**src/rtl/scene_stream_tx_if.sv**
```systemverilog
// Host byte stream and scene-loader bus of the voxel scene transmitter.
// master = the transmitter's view, slave = the host/loader environment.
interface scene_stream_tx_if #(
   parameter int ADDR_BITS = 15
);
   logic                 in_valid;
   logic                 in_ready;
   logic [7:0]           in_data;
   logic                 load_mode;
   logic                 load_valid;
   logic                 load_ready;
   logic [ADDR_BITS-1:0] load_addr;
   logic                 load_data;

   modport master (
      input  in_valid,
      input  in_data,
      input  load_ready,
      output in_ready,
      output load_mode,
      output load_valid,
      output load_addr,
      output load_data
   );

   modport slave (
      output in_valid,
      output in_data,
      output load_ready,
      input  in_ready,
      input  load_mode,
      input  load_valid,
      input  load_addr,
      input  load_data
   );
endinterface

```
**src/rtl/scene_stream_tx.sv**
```systemverilog
// Serializes packed occupancy bytes into one voxel bit per loader handshake at sequential addresses.
// Optional macro SCENE_STREAM_TX_POPCOUNT_EN adds the ones_count checksum output.
module scene_stream_tx #(
   parameter int          ADDR_BITS = 15,
   parameter int unsigned BASE_ADDR = 0
) (
   input  logic                 clk,
   input  logic                 rst,
   input  logic                 start,
   input  logic [ADDR_BITS:0]   num_voxels,
   scene_stream_tx_if.master    bus,
   output logic                 busy,
   output logic                 done,
   output logic [ADDR_BITS:0]   sent_count
`ifdef SCENE_STREAM_TX_POPCOUNT_EN
   ,
   output logic [ADDR_BITS:0]   ones_count
`endif
);

   localparam logic [ADDR_BITS-1:0] BASE = BASE_ADDR[ADDR_BITS-1:0];

   typedef enum logic [1:0] {
      IDLE,
      FETCH,
      STREAM,
      FINISH
   } state_t;

   state_t               state;
   state_t               state_next;
   logic [ADDR_BITS:0]   num_reg;
   logic [ADDR_BITS:0]   sent_next;
   logic [ADDR_BITS-1:0] addr;
   logic [7:0]           shift;
   logic [2:0]           bit_idx;
   logic                 accept_start;
   logic                 byte_hs;
   logic                 load_hs;
   logic                 in_ready_c;
   logic                 load_valid_c;
   logic                 active_c;

   assign sent_next = sent_count + 1'b1;

   always_ff @(posedge clk) begin
      if (rst) begin
         state <= IDLE;
      end else begin
         state <= state_next;
      end
   end

   // Handshake qualifiers come straight from the state so that the bus
   // outputs never depend combinationally on in_valid or load_ready.
   always_comb begin
      state_next   = state;
      in_ready_c   = 1'b0;
      load_valid_c = 1'b0;
      active_c     = 1'b1;
      accept_start = 1'b0;
      byte_hs      = 1'b0;
      load_hs      = 1'b0;
      case (state)
         IDLE: begin
            active_c     = 1'b0;
            accept_start = start;
            if (start) begin
               state_next = (num_voxels == '0) ? FINISH : FETCH;
            end
         end
         FETCH: begin
            in_ready_c = 1'b1;
            byte_hs    = bus.in_valid;
            if (bus.in_valid) begin
               state_next = STREAM;
            end
         end
         STREAM: begin
            load_valid_c = 1'b1;
            load_hs      = bus.load_ready;
            if (bus.load_ready) begin
               if (sent_next == num_reg) begin
                  state_next = FINISH;
               end else if (bit_idx == 3'd7) begin
                  state_next = FETCH;
               end
            end
         end
         FINISH: begin
            state_next = IDLE;
         end
         default: begin
            state_next = IDLE;
            active_c   = 1'b0;
         end
      endcase
   end

   assign bus.in_ready   = in_ready_c;
   assign bus.load_valid = load_valid_c;
   assign bus.load_mode  = active_c;
   assign bus.load_addr  = addr;
   assign bus.load_data  = shift[bit_idx];
   assign busy           = active_c;

   // Transfer datapath: counters restart on an accepted start and advance
   // only on a completed loader handshake, so stalls never skip a bit.
   always_ff @(posedge clk) begin
      if (rst) begin
         num_reg    <= '0;
         sent_count <= '0;
         addr       <= '0;
         shift      <= '0;
         bit_idx    <= '0;
         done       <= 1'b0;
      end else begin
         done <= (state == FINISH);
         if (accept_start) begin
            num_reg    <= num_voxels;
            sent_count <= '0;
            addr       <= BASE;
         end
         if (byte_hs) begin
            shift   <= bus.in_data;
            bit_idx <= '0;
         end
         if (load_hs) begin
            sent_count <= sent_next;
            addr       <= addr + 1'b1;
            bit_idx    <= bit_idx + 1'b1;
         end
      end
   end

`ifdef SCENE_STREAM_TX_POPCOUNT_EN
   // Running count of occupied voxels actually delivered to the loader.
   always_ff @(posedge clk) begin
      if (rst) begin
         ones_count <= '0;
      end else if (accept_start) begin
         ones_count <= '0;
      end else if (load_hs && bus.load_data) begin
         ones_count <= ones_count + 1'b1;
      end
   end
`endif

endmodule
```
**src/flat_wrapper.sv**
```systemverilog
// flat-port wrapper written by rule: the top's interface ports become plain ports
module scene_stream_tx_flat 
#(
   parameter int          ADDR_BITS = 15,
   parameter int unsigned BASE_ADDR = 0
)
  (clk, rst, start, num_voxels, busy, done, sent_count, bus_in_valid, bus_in_data, bus_load_ready, bus_in_ready, bus_load_mode, bus_load_valid, bus_load_addr, bus_load_data);
  scene_stream_tx_if #(.ADDR_BITS(ADDR_BITS)) bus_i ();
  input  logic clk;
  input  logic rst;
  input  logic start;
  input  logic [ADDR_BITS:0] num_voxels;
  output logic busy;
  output logic done;
  output logic [ADDR_BITS:0] sent_count;
  input wire logic [$bits(bus_i.in_valid)-1:0] bus_in_valid;
  input wire logic [$bits(bus_i.in_data)-1:0] bus_in_data;
  input wire logic [$bits(bus_i.load_ready)-1:0] bus_load_ready;
  output wire logic [$bits(bus_i.in_ready)-1:0] bus_in_ready;
  output wire logic [$bits(bus_i.load_mode)-1:0] bus_load_mode;
  output wire logic [$bits(bus_i.load_valid)-1:0] bus_load_valid;
  output wire logic [$bits(bus_i.load_addr)-1:0] bus_load_addr;
  output wire logic [$bits(bus_i.load_data)-1:0] bus_load_data;
  assign bus_i.in_valid = bus_in_valid;
  assign bus_i.in_data = bus_in_data;
  assign bus_i.load_ready = bus_load_ready;
  assign bus_in_ready = bus_i.in_ready;
  assign bus_load_mode = bus_i.load_mode;
  assign bus_load_valid = bus_i.load_valid;
  assign bus_load_addr = bus_i.load_addr;
  assign bus_load_data = bus_i.load_data;
  scene_stream_tx #(.ADDR_BITS(ADDR_BITS), .BASE_ADDR(BASE_ADDR)) u_core (.clk(clk), .rst(rst), .start(start), .num_voxels(num_voxels), .bus(bus_i), .busy(busy), .done(done), .sent_count(sent_count));
endmodule
```
**config.mk**
```make
export PLATFORM = asap7
export DESIGN_NAME = scene_stream_tx_flat
export DESIGN_NICKNAME = d
export VERILOG_FILES = /design/src/rtl/scene_stream_tx_if.sv /design/src/rtl/scene_stream_tx.sv /design/src/flat_wrapper.sv
export SDC_FILE = /design/constraint.sdc
export NUM_CORES = 1
export LEC_CHECK = 0
export ABC_CLOCK_PERIOD_IN_PS = 770
export BUFFER_PORTS_ARGS = -buffer_cell BUFx2_ASAP7_75t_R
export CORE_AREA = 1.5 1.5 14.1 14.3
export CORNER = BC
export DETAILED_ROUTE_END_ITERATION = 7
export DIE_AREA = 0 0 15.6 15.8
export HOLD_SLACK_MARGIN = 5.0
export PLACE_DENSITY = 0.55
export SETUP_SLACK_MARGIN = 10.0
export SLEW_MARGIN = 20
export SYNTH_ARGS = -nofsm -noshare
export SYNTH_HDL_FRONTEND = slang
export SYNTH_SLANG_ARGS = --single-unit
```
**constraint.sdc**
```tcl
# times in ps, capacitances in fF
create_clock -name clk -period 770 [get_ports clk]
set_input_delay 154 -clock clk [delete_from_list [all_inputs] [get_ports clk]]
set_output_delay 154 -clock clk [all_outputs]
set_load 5 [all_outputs]
```
* After elaboration in Yosys (flattened, before gate mapping) *
Index checks and enable logic that the tools add are counted.

word-level totals
  logic and storage cells = 46
  register bits = 61
  bits of input ports = 29

cells by class
  reduce and logical (&&, ||, !) cells = 5
  add/subtract/negate cells = 3
  order comparisons = 1
  multiplexer cells = 21
  eq/ne operators = 9

operators by type and width
  cell                                                  count
  2-to-1 mux 16 bit                                     2
  2-to-1 mux 15 bit                                     2
  adder 16 x 1 -> 16 bit (second input constant)        1
  equality test 16 bit                                  1
  zero test 16 bit                                      1
  adder 15 x 1 -> 15 bit (second input constant)        1
  2-to-1 mux 2 bit                                      6
  case mux 2 bit (4 select lines)                       1
  2-to-1 mux 1 bit                                      7
  2-to-1 mux 3 bit                                      2
  != test 2 bit (second input constant)                 3
  equality test 2 bit (second input constant)           2
  < comparator 3 x 4 -> 1 bit (second input constant)   1
  AND reduction 4 bit                                   1
  nonzero test 2 bit                                    2
  adder 3 x 1 -> 3 bit (second input constant)          1
  binary-select mux 1 bit (select 3 bit)                1
  equality test 3 bit (second input constant)           1
  != test 3 x 1 -> 1 bit (second input constant)        1
  equality test 2 x 1 -> 1 bit (second input constant)  1
  zero test 2 bit                                       1

* Longest topological paths before layout *
Gate-level depths: netlist (run 1).

  depth after elaboration = 5
  depth in mapped cells = 10

* Least setup slack after synthesis (run 1) *
No wires, ideal clock.

  kind = input-to-reg
  from = input num_voxels[14]
  to = register u_core.state[1]
  cell stages on the path = 7
  setup slack = 445.1 ps
  required time = 754.8 ps
  buffers on the path = 0
  arrival = 309.7 ps
  library setup time = 15.2 ps
  cells stage by stage = OR4x1 -> OR5x1 -> OR4x1 -> OA21x2 -> OA211x2 -> AOI21x1 -> OA211x2

on the way
  longest elaborated chain between the ends = 4

ends and longest elaborated chain
  what                             RTL line               source
  start: declaration               flat_wrapper.sv:12     input logic [ADDR_BITS:0] num_voxels;
  zero test 16 bit                 scene_stream_tx.sv:69  state_next = (num_voxels == '0) ? FINISH : FETCH;
  2-to-1 mux 2 bit                 scene_stream_tx.sv:69
  2-to-1 mux 2 bit                 scene_stream_tx.sv:68  if (start) begin
  case mux 2 bit (4 select lines)  scene_stream_tx.sv:64  case (state)
  end signal: assignment           scene_stream_tx.sv:50  state <= state_next;
  end: declaration                 scene_stream_tx.sv:30  state_t state;

No other way between the ends. The select of a mux whose other input is x is not followed.
A chain may end at the register's enable or synchronous reset.

* Worst setup path after layout (run 1) *
  from = register u_core.bit_idx[0]
  to = output bus_load_data

on the way
  longest elaborated chain between the ends = 2

ends and longest elaborated chain
  what                                    RTL line                source
  start: declaration                      scene_stream_tx.sv:36   logic [2:0] bit_idx;
  start signal: assignment                scene_stream_tx.sv:131  bit_idx <= bit_idx + 1'b1;
  binary-select mux 1 bit (select 3 bit)  scene_stream_tx.sv:104  assign bus.load_data = shift[bit_idx];
  2-to-1 mux 1 bit (implied by the code)  scene_stream_tx.sv:104
  end: declaration                        flat_wrapper.sv:23      output wire logic [$bits(bus_i.load_data)-1:0] bus_load_data;

No other way between the ends. The select of a mux whose other input is x is not followed.

==> metrics, run 1 <==
Slew Limit Fails=0; cell taking the most area after synthesis=DFFHQNx1; vias in the first global route=3691; post-synth top area share=33.7%; Mapped Area=52.8 um2; final setup fails=0; hold_buf cts=0; Netlist cell types=32; Syn Inst Count=431; Die Width=15.6 um; reg2reg path depth=6; total track usage=5.72%; CP Class=reg -> out; IO Pins=66; M4 Use GR=2.55%; Yosys reg bits=61; WP data required=616 ps; routing usage on M3=10.2%; Clk pin slew, worst setup/hold paths=17 ps; CP startpoint=u_core.bit_idx[0]; asr flop ratio synth=0%; Worst Skew=3.06 ps; Startpoint Class=flop; CP Capture Point=bus_load_data; Worst Max-Slew Pin Slew=199 ps; dpl hpwl=829 um; Synth Net Count=460; fin util=38.0%; minimum clock period=368 ps; Via Count=3913; proportion of layout cells with a drive suffix above 1=34.9%; ant diodes=0; ranking of synthesized cells by area=DFFHQNx1 (34%), NAND2x1 (8.5%), OA211x2 (7.7%); max-cap viol count=0; Pleak=0.0376 uW; unrepaired setup endpoints after global routing=false; post-synthesis sequential area ratio=33.7%; area grow syn2layout=12.6%; H-tree depth=3; Crit. End Element=primary output; RR Endpoint=u_core.sent_count[5]; Final period util=47.8%; Yosys warnings=1; VDD IR max=1.53 mV; Cell Pwr Density=7120 mW/mm2; status=finished clean; Fmax=2720 MHz; wire per inst=2.01 um; DRT antenna net count=0; post-cts sizing count=0; first-pass detailed-route iteration total=4; Core Area=156 um2; die area=246 um2; maximum root-to-sink buffer count=2; CTS tree=built; top_reg_cell synth=DFFHQNx1; Buffers on Ports=65; Root Driver=BUFx4; R2R setup slack=451 ps; Worst Path Max Fanout=11; busiest grt layer=M2; Slew headroom=37.8%; gp weighted congestion=0.523; CP arrival=214 ps; Initial DRC Count=172; first-pass GRT wire length=1.80 mm; Layout Nets=505; Detailed Route WL=1.15 mm; Clk Latency, worst-skew pair=48 ps; initial core utilization=33.8%; final hold violations=0; Total Power=423 uW; origin of the critical flop-to-flop path=u_core.state[0]; Via density=6.83; Clock Sinks=61; largest net degree at the start of global routing=35; hold crit path type=reg -> reg; GRT overflow=0; Row Count=46; die height=15.8 um; total CTS buffers=9; grt M2 use=13.4%; Post-Syn Area per Cell=0.122 um2; Final TNS setup=0 ps; setup repair bufs after CTS=0; # DRC=0
[how the worst min path moves through the flow]
| stage | slack (ps) | endpoint | depth (start not counted) | start |
|---|---|---|---|---|
| 3_3_place_gp | 46 | u_core.bus.load_addr[14] | 2 | u_core.bus.load_addr[14] |
| 2_1_floorplan | 44 | u_core.bus.load_addr[14] | 2 | u_core.bus.load_addr[14] |
| 5_1_grt | 48 | u_core.bus.load_addr[14] | 2 | u_core.bus.load_addr[14] |
| 3_5_place_dp | 46 | u_core.bus.load_addr[14] | 2 | u_core.bus.load_addr[14] |
| 6_report | 47 | u_core.bus.load_addr[14] | 2 | u_core.bus.load_addr[14] |
| 4_1_cts | 47 | u_core.bus.load_addr[14] | 2 | u_core.bus.load_addr[14] |
[kinds of logic after synthesis]
logic type,after synthesis,share of synthesized area [%]
XOR/XNOR,19,5.85
buffers and inverters,85,9.44
flip-flops,61,33.7
AND/OR/NAND/NOR,150,27.0
AO/OA/AOI/OAI,116,24.1
[metrics by stage]
step	hold WS, ps	area (um2)	worst slack [ps]	cells
2_1_floorplan	44.4	52.8	445	431
4_1_cts	46.7	59.4	400	573
6_report	47.0	59.4	402	573
3_5_place_dp	46.5	57.6	350	557
5_1_grt	48.4	59.4	392	573
3_3_place_gp	45.9	57.6	352	557
[power breakdown]
| group | switching (uW) | internal (uW) |
|---|---|---|
| logic | 82.8 | 77.2 |
| registers | 17.4 | 145 |
| clock network | 49.2 | 51.5 |
[final cells by class]
type	instances	area [um2]
clock buffers	11	1.47
inverters	54	2.36
well taps	92	2.68
repair buffers	65	4.74
clock inverters	5	0.365
fillers	812	96.8
flip-flops and latches	61	17.8
multi-input cells	285	30.0
[layout by cell type, fill, tap and decap left out, drive strengths merged, types with 9 or more instances in the layout]
| cell | netlist | layout |
|---|---|---|
| NAND2 | 51 | 51 |
| OR4 | 15 | 15 |
| XNOR2 | 17 | 17 |
| NOR2 | 10 | 10 |
| OR2 | 9 | 9 |
| AO21 | 32 | 32 |
| OA21 | 9 | 9 |
| OA211 | 35 | 35 |
| BUF | 31 | 76 |
| OR3 | 37 | 37 |
| DFFHQN | 61 | 61 |
| AOI21 | 23 | 23 |
| INV | 54 | 59 |
[synth_stat cells, drive strengths merged (4+ instances only)]
cell type	count
DFFHQN	61
INV	54
NAND2	51
OR3	37
OA211	35
AO21	32
BUF	31
AOI21	23
XNOR2	17
OR4	15
NOR2	10
OA21	9
OR2	9
AND2	8
OAI21	7
AND3	5
AND5	5
AO32	5
AND4	4
[metal layers]
metal / routed length [um] / vias up
M1: - / 1570
M2: 517 / 2132
M3: 497 / 173
M4: 96 / 38
M5: 38 / 0
M6: 0 / 0
M7: 0 / -
[critical path, cell delays in order (launching register included)]
cell,delay [ps]
DFFHQNx1,64
INVx1,17
OA211x2,32
AO21x1,16
OA21x2,17
BUFx2,19
(Power assumes the default switching activity.)
==> run 2, diff against run 1 <==
--- a/config.mk
+++ b/config.mk
@@ -5,7 +5,7 @@
 export SDC_FILE = /design/constraint.sdc
 export NUM_CORES = 1
 export LEC_CHECK = 0
-export ABC_CLOCK_PERIOD_IN_PS = 770
+export ABC_CLOCK_PERIOD_IN_PS = 350
 export BUFFER_PORTS_ARGS = -buffer_cell BUFx2_ASAP7_75t_R
 export CORE_AREA = 1.5 1.5 14.1 14.3
 export CORNER = BC
==> constraint.sdc (replaced) <==
# times in ps, capacitances in fF
create_clock -name clk -period 350 [get_ports clk]
set_input_delay 70 -clock clk [delete_from_list [all_inputs] [get_ports clk]]
set_output_delay 70 -clock clk [all_outputs]
set_load 5 [all_outputs]
==> metrics, run 2 (synthesized netlist as in run 1, its figures left out) <==
Startpoint Class=flop; Initial DRC Count=106; Hold Path Depth=2; unrepaired setup endpoints after global routing=false; die height=15.8 um; Detailed Route WL=1.17 mm; maximum root-to-sink buffer count=2; hold crit path type=in -> reg; Final period util=86.0%; R2R setup slack=49 ps; Cell Pwr Density=17300 mW/mm2; WP data required=389 ps; Via density=6.78; first-pass GRT wire length=1.83 mm; DRT antenna net count=0; Layout Nets=510; post-cts sizing count=0; Die Width=15.6 um; GRT overflow=0; Clock Sinks=61; Clk pin slew, worst setup/hold paths=18 ps; Worst Hold End=u_core.shift[0]; minimum clock period=301 ps; setup repair bufs after CTS=0; Final TNS setup=0 ps; most common cell after layout, fill and taps aside=BUFx2; Worst Max-Slew Pin Slew=154 ps; # DRC=0; Clk Latency, worst-skew pair=48 ps; status=finished clean; Row Count=46; final setup fails=0; max-cap viol count=0; total CTS buffers=9; wire per inst=2.02 um; CP arrival=340 ps; M4 wire len=108 um; commonest non-fill, non-tap cells in the layout=BUFx2 (65), DFFHQNx1 (61), INVx1 (54), NAND2x1 (51), OA211x2 (35); Core Area=156 um2; ant diodes=0; Buffers on Ports=65; Via Count=3916; Crit. End Element=flop; die area=246 um2; IO Pins=66; Worst Path Max Fanout=11; total track usage=5.80%; proportion of layout cells with a drive suffix above 1=35.6%; Pleak=0.0394 uW; dpl hpwl=845 um; H-tree depth=3; largest net degree at the start of global routing=35; Worst Hold Launch=bus_in_data[0]; Fmax=3320 MHz; final hold slack=41.1 ps; final hold violations=0; origin of the critical flop-to-flop path=u_core.sent_count[0]; reg2reg path depth=7; area grow syn2layout=15.6%; CTS tree=built; Slew headroom=51.9%; M3 WL post-DR=522 um; gp weighted congestion=0.539; Worst Skew=2.72 ps; hold_buf cts=0; routed length on M2=496 um; Slew Limit Fails=0; RR Endpoint=u_core.state[0]; vias in the first global route=3685; initial core utilization=33.8%; CP Class=reg -> reg; first-pass detailed-route iteration total=3; Root Driver=BUFx4; VDD IR max=4.08 mV
[run 2: power breakdown]
part | leakage [uW] | switching [uW] | internal (uW)
sequential | 0.00998 | 39.6 | 319
clock | 0.00278 | 116 | 224
combinational | 0.0266 | 185 | 171
[run 2: final cells by class]
class	instances	area, um2
Clock inverter	2	0.219
Fill cell	771	95.2
Inverter	54	2.36
Clock buffer	14	2.78
Multi-Input combinational cell	285	30.0
Sequential cell	61	17.8
Timing Repair Buffer	70	5.18
Tap cell	92	2.68
[run 2: how the worst max path moves through the flow]
stage,start,to,slack (ps),depth (start not counted)
floorplan,u_core.sent_count[8],u_core.state[0],86,9
global route,u_core.sent_count[0],u_core.state[0],44,7
global placement,u_core.sent_count[0],u_core.state[0],55,7
finish,u_core.sent_count[0],u_core.state[0],49,7
CTS,u_core.sent_count[0],u_core.state[0],52,7
detailed placement,u_core.sent_count[0],u_core.state[0],52,7
[run 2: layer usage]
metal	global-route usage, %	share of wire [%]	vias to the layer above
M1	-	-	1581
M2	13.1	43	2116
M3	10.7	45	180
M4	2.61	9.3	39
M5	2.08	3.3	0
M6	0	0	0
M7	0	0	-
[run 2: critical path, stage by stage (launching register included)]
cell      delay, ps
DFFHQNx1         56
OR4x2            54
OR4x1            51
OR3x2            36
XNOR2x1          11
AND5x1           28
AND5x1           31
OA211x2          20
[run 2: through the flow]
stage | util, % | power (uW) | setup WS (ps) | area (um2) | instances
finish | 39.1 | 1050 | 48.9 | 61.0 | 578
global route | 39.1 | 1090 | 43.7 | 61.0 | 578
CTS | 39.1 | 1060 | 52.2 | 61.0 | 578
detailed placement | 37.1 | 725 | 52.3 | 58.0 | 562
global placement | 37.1 | 725 | 55.0 | 58.0 | 562
floorplan | - | 681 | 86.0 | 52.8 | 431
==> run 3, diff against run 2 <==
--- a/config.mk
+++ b/config.mk
@@ -7,12 +7,12 @@
 export LEC_CHECK = 0
 export ABC_CLOCK_PERIOD_IN_PS = 350
 export BUFFER_PORTS_ARGS = -buffer_cell BUFx2_ASAP7_75t_R
-export CORE_AREA = 1.5 1.5 14.1 14.3
+export CORE_AREA = 1.5 1.5 11.3 11.5
 export CORNER = BC
 export DETAILED_ROUTE_END_ITERATION = 7
-export DIE_AREA = 0 0 15.6 15.8
+export DIE_AREA = 0 0 12.8 13
 export HOLD_SLACK_MARGIN = 5.0
-export PLACE_DENSITY = 0.55
+export PLACE_DENSITY = 0.81
 export SETUP_SLACK_MARGIN = 10.0
 export SLEW_MARGIN = 20
 export SYNTH_ARGS = -nofsm -noshare
==> metrics, run 3 (synthesized netlist as in run 1, its figures left out) <==
status=finished clean; Clock Sinks=61; area grow syn2layout=12.2%; final hold violations=0; die area=166 um2; Crit path max-delay family=simple AND/OR/NAND/NOR gates; initial core utilization=55.6%; ant diodes=0; Clk pin slew, worst setup/hold paths=28 ps; Buffers on Ports=65; proportion of layout cells with a drive suffix above 1=35.6%; Crit. End Element=flop; maximum root-to-sink buffer count=2; DRT antenna net count=0; Root Driver=BUFx2; hold_buf cts=0; Via Count=3990; CP arrival=342 ps; grt M2 use=18.7%; Fillers=519; reg2reg path depth=7; # DRC=0; minimum clock period=304 ps; busiest grt layer=M2; WP depth=7; final setup fails=0; R2R setup slack=46 ps; total track usage=7.93%; Core Area=95.0 um2; placed inst area=57.4 um2; Fmax=3290 MHz; die height=13 um; CTS tree=built; slowest cell on the critical path=DFFHQNx1; Design Area, Final=59.2 um2; Via density=7.15; CP dominant cell by count=AND5x1; M4 Use GR=2.93%; first-pass detailed-route iteration total=4; vias in the first global route=3672; Clk Latency, worst-skew pair=48 ps; unrepaired setup endpoints after global routing=false; Slew headroom=50.1%; Hold Path Depth=2; Die Width=12.8 um; Slew Limit Fails=0; Worst Path Max Fanout=11; crit path cell chain=OR4x2, OR4x1, OR3x2, XNOR2x1, AND5x1, AND5x1, OA211x2; IO Pins=66; Worst Max-Slew Pin Slew=160 ps; hold crit path type=in -> reg; Detailed Route WL=1.07 mm; Worst Skew=4.61 ps; slowest cell delay on critical path=58 ps; GRT overflow=0; post-cts sizing count=0; CP Class=reg -> reg; gp weighted congestion=0.555; Row Count=36; first-pass GRT wire length=1.74 mm; max-cap viol count=0; WP data required=388 ps; wire per inst=1.92 um; largest net degree at the start of global routing=35; setup repair bufs after CTS=0; crit path buf inv count=0; Final TNS setup=0 ps; Startpoint Class=flop; routing usage on M3=14.8%; commonest non-fill, non-tap cells in the layout=BUFx2 (74), DFFHQNx1 (61), INVx1 (54), NAND2x1 (51), OA211x2 (35); Layout Nets=510; Cell Pwr Density=15700 mW/mm2; H-tree depth=3; Final period util=86.7%; dpl hpwl=789 um; VDD IR max=4.94 mV; most common cell after layout, fill and taps aside=BUFx2; Initial DRC Count=96; total CTS buffers=9; Pleak=0.0380 uW
[run 3: where the power goes]
| part | internal, uW | switching [uW] | total [uW] | leakage (uW) |
|---|---|---|---|---|
| sequential | 318 | 39.5 | 358 | 0.00998 |
| combinational | 170 | 184 | 354 | 0.0266 |
| clock | 102 | 113 | 216 | 0.00144 |
[run 3: layer usage]
metal  part of all wire, %  vias up  wire length [um]
M7                       0        -                 0
M6                       0        0                 0
M5                     2.9        0                31
M4                      11       38               115
M3                      46      219               490
M2                      40     2153               432
M1                       -     1580                 -
[run 3: area by class of cell]
class | instances | area [um2] | area share [%]
sequential | 61 | 17.8 | 30.0
clock inverter | 5 | 0.467 | 0.788
tap | 72 | 2.10 | 3.54
multi-input combinational | 285 | 30.0 | 50.7
timing repair buffer | 70 | 5.18 | 8.74
inverter | 54 | 2.36 | 3.99
clock buffer | 11 | 1.33 | 2.24
[run 3: stage by stage]
| stage | hold WS (ps) | util (%) | power, uW | instances | setup WS (ps) |
|---|---|---|---|---|---|
| 6_report | 40.5 | 62.4 | 927 | 558 | 46.4 |
| 5_1_grt | 36.7 | 62.4 | 957 | 558 | 41.3 |
| 4_1_cts | 39.8 | 62.4 | 929 | 558 | 50.1 |
| 3_5_place_dp | 47.0 | 60.5 | 721 | 542 | 51.9 |
| 3_3_place_gp | 45.7 | 60.5 | 718 | 542 | 56.8 |
| 2_1_floorplan | 44.4 | - | 681 | 431 | 86.0 |
[run 3: worst paths after layout]
path / startpoint / end
max: u_core.sent_count[0] / u_core.state[0]
min reg2reg: u_core.bus.load_addr[14] / u_core.bus.load_addr[14]
max reg2reg: u_core.sent_count[0] / u_core.state[0]
min: bus_in_data[3] / u_core.shift[3]
[run 3: worst register-to-register path, stage delays in order (launching register included)]
cell      delay (ps)
DFFHQNx1          58
OR4x2             55
OR4x1             53
OR3x2             37
XNOR2x1           12
AND5x1            29
AND5x1            31
OA211x2           19
